--- config.mk ---
export PLATFORM = asap7
export DESIGN_NAME = cdpga_h_tick_div
export DESIGN_NICKNAME = d
export VERILOG_FILES = /design/src/rtl/cdpga_h_tick_div.sv
export SDC_FILE = /design/constraint.sdc
export NUM_CORES = 1
export LEC_CHECK = 0
export BUFFER_PORTS_ARGS = -buffer_cell BUFx3_ASAP7_75t_R
export CAP_MARGIN = 10
export CELL_PAD_IN_SITES_DETAIL_PLACEMENT = 2
export CELL_PAD_IN_SITES_GLOBAL_PLACEMENT = 2
export CORE_UTILIZATION = 32
export CORNER = BC
export CTS_CLUSTER_DIAMETER = 50
export DETAILED_ROUTE_END_ITERATION = 6
export PLACE_DENSITY = 0.8
export SLEW_MARGIN = 20
export SYNTH_ARGS = -nofsm -noshare
export SYNTH_HDL_FRONTEND = slang
export SYNTH_SLANG_ARGS = --single-unit
--- constraint.sdc ---
# times in ps, capacitances in fF
create_clock -name clk -period 137 [get_ports clk]
set_input_delay 0 -clock clk [delete_from_list [all_inputs] [get_ports clk]]
set_output_delay 0 -clock clk [all_outputs]
set_load 5 [all_outputs]
--- src/rtl/cdpga_h_tick_div.sv ---
// Prescaler for the pattern sequencer: one-cycle tick every TICK_DIV clk cycles.
module cdpga_h_tick_div #(
   parameter int TICK_DIV = 250
) (
   input  logic clk,
   input  logic rst,
   output logic tick
);

   // A single-state counter still needs one bit; with TICK_DIV = 1 it stays at 0 and tick is constant.
   localparam int DIV_W = (TICK_DIV > 1) ? $clog2(TICK_DIV) : 1;
   localparam logic [DIV_W-1:0] DIV_LAST = DIV_W'(TICK_DIV - 1);

   logic [DIV_W-1:0] div;

   always_ff @(posedge clk) begin
      if (rst) begin
         div <= '0;
      end else if (div == DIV_LAST) begin
         div <= '0;
      end else begin
         div <= div + 1'b1;
      end
   end

   assign tick = (div == DIV_LAST);

endmodule

==> flow_summary.json, run 1 <==
{
  "crit_fanout": 2,
  "critPathLaunchType": "register",
  "dieArea_um2": 38.2,
  "post-route-drc-count": 0,
  "cp.arrival_ps": 152,
  "crit_required_ps": 137,
  "initial_core_util_pct": 33.6,
  "largest_reg_flops": 8,
  "path_class": "register to output port",
  "via_per_inst": 4.59,
  "drt-m2-wl_um": 43,
  "netlist_top_cells_area": "DFFHQNx1 42%, OR3x1 9.4%, OAI21x1 8.4%",
  "dp_hpwl_um": 90.7,
  "firstDrtPassIters": 2,
  "ys_seq_elements": 8,
  "slew_headroom_pct": 91.4,
  "synthXorXnorAreaFrac_pct": 5.74,
  "root_buffer": "BUFx2",
  "grt_max_degree": 8,
  "gp_congestion": 0.458,
  "power.density_nw_per_um2": 22900,
  "timing.rr.start": "div[0]$_SDFF_PP0_",
  "rsz0062_at_grt": "true",
  "yosysTopAreaCellShare_pct": 41.8,
  "fin_tns_setup_ps": -31.5,
  "synth_warnings": 1,
  "io_pins": 3,
  "r2r-end": "div[5]$_SDFF_PP0_",
  "max_freq_mhz": 6600,
  "finalSetupViolCount": 6,
  "timing.max_cap.violations": 0,
  "yosys.area_share.simple_pct": 30.5,
  "synth_fp_nets": 41,
  "routed_wl_um": 135,
  "clk_latency_ps": 29,
  "rr_worst_depth": 5,
  "slowest_stage": "DFFHQNx1",
  "cts.clk_slew.worst_paths_ps": 13,
  "numCtsBuffers": 3,
  "largest_registers": "div (8)",
  "drv_slew": 0,
  "synth_comb_area_leader": "simple AND/OR/NAND/NOR gates",
  "layout.nets": 63,
  "endpoint_kind": "output port",
  "cts.sinks": 8,
  "die_h_um": 6.18,
  "synth_cells": 39,
  "hp-class": "primary input to register",
  "grtUsageTotal_pct": 5.90,
  "power_leakage_uw": 0.00642,
  "holdPathEnd": "div[0]$_SDFF_PP0_",
  "synthAdderAreaFrac_pct": 0,
  "synth_top_cell_by_area": "DFFHQNx1",
  "hold_start": "rst",
  "cts_tree": "built",
  "skew_ps": 1.48,
  "period_needed_ps": 152,
  "hold_viol": 0,
  "whs_ps": 10.8,
  "dp_slack_ps": -5.26,
  "vias": 413,
  "grt_pass1_vias": 492,
  "post-route-period-util_pct": 111,
  "drive_above_1_share_pct": 56.7,
  "avgRoutedWirePerCell_um": 1.50,
  "grt.overflow.total": 0,
  "outcome": "finished with violations",
  "drtAntennaViolNets": 0,
  "power_uw": 191,
  "area_growth_pct": 49.6,
  "rrSetupSlack_ps": -9,
  "ys_seq_area_share_pct": 41.8,
  "hold_depth": 5,
  "htree_levels": 1,
  "synth_compound_area_share_pct": 14.4,
  "path_cells": "BUFx3 -> OR3x1 -> OR3x1 -> INVx1 -> BUFx3",
  "ir_drop_v": 0.00488,
  "fill_cells": 112,
  "avgSynthCellArea_um2": 0.143,
  "regMostFlops": "div",
  "wl_m4_um": 6,
  "dpl-instance-area_um2": 7.52,
  "timing.final.ws_setup_ps": -14.6,
  "ys_types": 15,
  "rows": 15,
  "diodes": 0,
  "core-area_um2": 16.6,
  "postLayoutCellArea_um2": 8.35,
  "clk_path_buf_depth": 2,
  "grt_pass1_wl_um": 235,
  "top_layer": "M5",
  "max_stage_delay_ps": 38,
  "violations": "setup timing",
  "syn_area_um2": 5.58,
  "port-buffer-count": 2,
  "route.m3.wl_um": 79,
  "worst_slew_pin_slew_ps": 27.6,
  "dr.first_iter.drc_count": 4,
  "dieWidth_um": 6.18
}
## cell type report
cell class / count / area [um^2] / area share (%)
clock buffers: 4 / 0.292 / 3.49
inverters: 3 / 0.131 / 1.57
flip-flops and latches: 8 / 2.35 / 28.1
multi-input cells: 26 / 2.90 / 34.7
well taps: 30 / 0.875 / 10.5
repair buffers: 19 / 1.81 / 21.6
## routing by layer
| layer | track usage (%) | up-vias |
|---|---|---|
| M1 | - | 175 |
| M2 | 9.39 | 224 |
| M3 | 12.8 | 6 |
| M4 | 3.75 | 8 |
| M5 | 3.00 | 0 |
| M6 | 0 | 0 |
| M7 | 0 | - |
## through the flow
step,std cells,utilization (%)
after global routing,90,50.3
after CTS,90,49.9
after floorplan,39,-
after global placement,81,45.3
final,90,50.3
after detailed placement,81,45.3
## critical path: cells and delay by family (launching register included)
| family | cells | cell delay [ps] |
|---|---|---|
| buffers and inverters | 3 | 39 |
| and+or+nand+nor | 2 | 44 |
| DFF | 1 | 38 |
## Yosys cell counts
| cell type | n |
|---|---|
| DFFHQNx1 | 8 |
| OR3x1 | 6 |
| AND3x1 | 4 |
| OAI21x1 | 4 |
| AND2x2 | 3 |
| INVx1 | 3 |
| BUFx6f | 2 |
| XOR2x2 | 2 |
| NAND2x1 | 1 |
| NOR3x1 | 1 |
| OA211x2 | 1 |
| OA31x2 | 1 |
| OR2x4 | 1 |
| OR3x2 | 1 |
| OR4x1 | 1 |
## where the power goes
part / leakage (uW) / internal [uW] / total (uW) / switching [uW]
clock: 0.000174 / 38.6 / 74.3 / 35.7
combinational: 0.00490 / 14.1 / 23.7 / 9.66
sequential: 0.00135 / 91.7 / 93.3 / 1.66
total: 0.00642 / 144 / 191 / 47.0
## cell usage in the layout, fill, tap and decap left out
cell and instances:
DFFHQNx2 1, XOR2x2 2, OA211x2 1, OAI21x1 4, OR3x1 5, DFFHQNx1 7
OR4x1 1, INVx1 3, AND2x2 3, AND3x1 4, BUFx6f 3, BUFx3 14
OR2x6 1, OR3x2 2, BUFx2 6, OA31x2 1, NOR3x1 1, NAND2x1 1
## kinds of logic (layout without fill, tap and decap cells)
group,count (synthesis),in the layout
xor+xnor,2,2
simple gates,18,18
flops,8,8
compound gates,6,6
buf+inv,5,26
## what timing repair did
action / 4_1_cts / 5_1_grt
endpoints found under the setup margin: 3 / 8
hold buffers: 2 / 0
endpoints found under the hold margin: 1 / 0
setup buffers: 3 / 0
cloned: 0 / 0
pin swaps: 5 / 4
gates resized for setup: 2 / 1
## worst max-delay path by stage
stage                            startpoint                end  slack (ps)  cells after the start
after floorplan           div[0]$_SDFF_PP0_  div[5]$_SDFF_PP0_          -4                      4
after global placement    div[0]$_SDFF_PP0_  div[5]$_SDFF_PP0_          -4                      4
after detailed placement  div[0]$_SDFF_PP0_  div[5]$_SDFF_PP0_          -5                      4
after CTS                 div[0]$_SDFF_PP0_               tick         -12                      5
after global routing      div[0]$_SDFF_PP0_               tick         -19                      5
final                     div[0]$_SDFF_PP0_               tick         -15                      5
No activity file was read; power rests on OpenSTA's default activity.
==> inputs of run 2 (changes only) <==
Settings changed: PLACE_DENSITY 0.8 to 0.78.
Clock period 137 ps to 190 ps, I/O delays scaled along.
==> run 2 against run 1 <==
Compared with the run above:
- the run now ends clean
- global-route usage down 1.9 points
- first-iteration DRC count up 75%
- final cell count down 16%
- sequential power down 26%
- critical path depth down 1
- routed wire length down 29%
- clock power down 41%
- largest power group unchanged
==> flow_summary.json, run 2 (synthesis gave the netlist of run 1 again) <==
{
  "max_freq_mhz": 6290,
  "rsz0062_at_grt": "false",
  "post-route-period-util_pct": 83.6,
  "dpl-instance-area_um2": 6.52,
  "die_h_um": 6.18,
  "period_needed_ps": 159,
  "post-route-drc-count": 0,
  "largest_registers": "div (8)",
  "core-area_um2": 16.6,
  "clk_latency_ps": 28,
  "finalSetupViolCount": 0,
  "crit_required_ps": 190,
  "regMostFlops": "div",
  "largest_reg_flops": 8,
  "root_buffer": "BUFx2",
  "routed_wl_um": 96,
  "rows": 15,
  "outcome": "finished, final reports clean",
  "grt_pass1_wl_um": 169,
  "cts_tree": "built",
  "drive_above_1_share_pct": 39.1,
  "layout.nets": 50,
  "diodes": 0,
  "drtAntennaViolNets": 0,
  "final_cell_mix": "8 x DFFHQNx1, 6 x OR3x1, 5 x BUFx2",
  "cts.clk_slew.worst_paths_ps": 12,
  "numCtsBuffers": 3,
  "fill_cells": 108,
  "grt_pass1_vias": 403,
  "dp_hpwl_um": 76.4,
  "hold_viol": 0,
  "grtUsageTotal_pct": 3.98,
  "power.density_nw_per_um2": 17800,
  "dieWidth_um": 6.18,
  "initial_core_util_pct": 33.6,
  "fin_cells": 76,
  "port-buffer-count": 2,
  "clk_path_buf_depth": 2,
  "postLayoutCellArea_um2": 6.88,
  "place_inst": 71,
  "power_leakage_uw": 0.00398,
  "critPathLaunchType": "register",
  "grt.overflow.total": 0,
  "avgRoutedWirePerCell_um": 1.26,
  "cts_setup_buffers": 0,
  "drv_slew": 0,
  "cp.arrival_ps": 159,
  "area_growth_pct": 23.2,
  "crit_fanout": 5,
  "grt_max_degree": 8,
  "io_pins": 3,
  "cts.sinks": 8,
  "worst_slew_pin_slew_ps": 41.7,
  "dr.first_iter.drc_count": 7,
  "endpoint_kind": "output port",
  "htree_levels": 1,
  "path_class": "register to output port",
  "timing.max_cap.violations": 0,
  "layout_commonest_cell": "DFFHQNx1",
  "skew_ps": 1.35,
  "ir_drop_v": 0.00362,
  "firstDrtPassIters": 2,
  "via_per_inst": 4.71,
  "dieArea_um2": 38.2,
  "hp-class": "primary input to register",
  "fin_tns_setup_ps": 0,
  "vias": 358,
  "slew_headroom_pct": 87.0,
  "gp_congestion": 0.458
}
## run 2: per-layer routing
layer | GRT usage (%) | vias up | wire length, um
M6 | 0 | 0 | 0
M2 | 6.34 | 194 | 31
M1 | - | 148 | -
M3 | 9.01 | 10 | 56
M5 | 2.16 | 0 | 4
M7 | 0 | - | 0
M4 | 1.87 | 6 | 4
## run 2: power by group
| part | internal [uW] | total, uW | switching (uW) |
|---|---|---|---|
| sequential | 66.2 | 69.2 | 2.99 |
| clock | 21.2 | 43.5 | 22.3 |
| combinational | 6.30 | 9.98 | 3.68 |
| total | 93.7 | 123 | 28.9 |
## run 2: layout make-up
| cell class | instances | area, um^2 | share of cell area (%) |
|---|---|---|---|
| clock buffer | 3 | 0.219 | 3.18 |
| inverter | 3 | 0.131 | 1.91 |
| multi-input combinational | 26 | 2.83 | 41.1 |
| sequential | 8 | 2.33 | 33.9 |
| tap | 30 | 0.875 | 12.7 |
| timing repair buffer | 6 | 0.496 | 7.20 |
## run 2: path summary, 6_finish.rpt
path	cells after the start	endpoint	start	slack [ps]
max reg2reg	4	div[6]$_SDFF_PP0_	div[0]$_SDFF_PP0_	36
max	4	tick	div[4]$_SDFF_PP0_	31
min reg2reg	2	div[7]$_SDFF_PP0_	div[7]$_SDFF_PP0_	48
min	5	div[0]$_SDFF_PP0_	rst	11
## run 2: critical path, stage by stage, from the launching register on
cell      delay, ps
DFFHQNx1         50
OR3x2            35
OR3x1            22
INVx1             6
BUFx3            16
## run 2: metrics by stage
step	hold WS, ps	power [uW]	setup WS (ps)	utilization, %
2_1_floorplan	7.13	78.9	43.9	-
3_3_place_gp	18.6	79.8	39.3	39.2
3_5_place_dp	18.7	80.3	34.0	39.2
4_1_cts	10.3	124	29.8	41.4
5_1_grt	10.8	126	24.7	41.4
6_report	11.0	123	31.1	41.4
## run 2: what timing repair did
item | 4_1_cts | 5_1_grt
hold endpoints to repair | 1 | 0
gates resized for setup | 0 | 0
hold buffers | 2 | 0
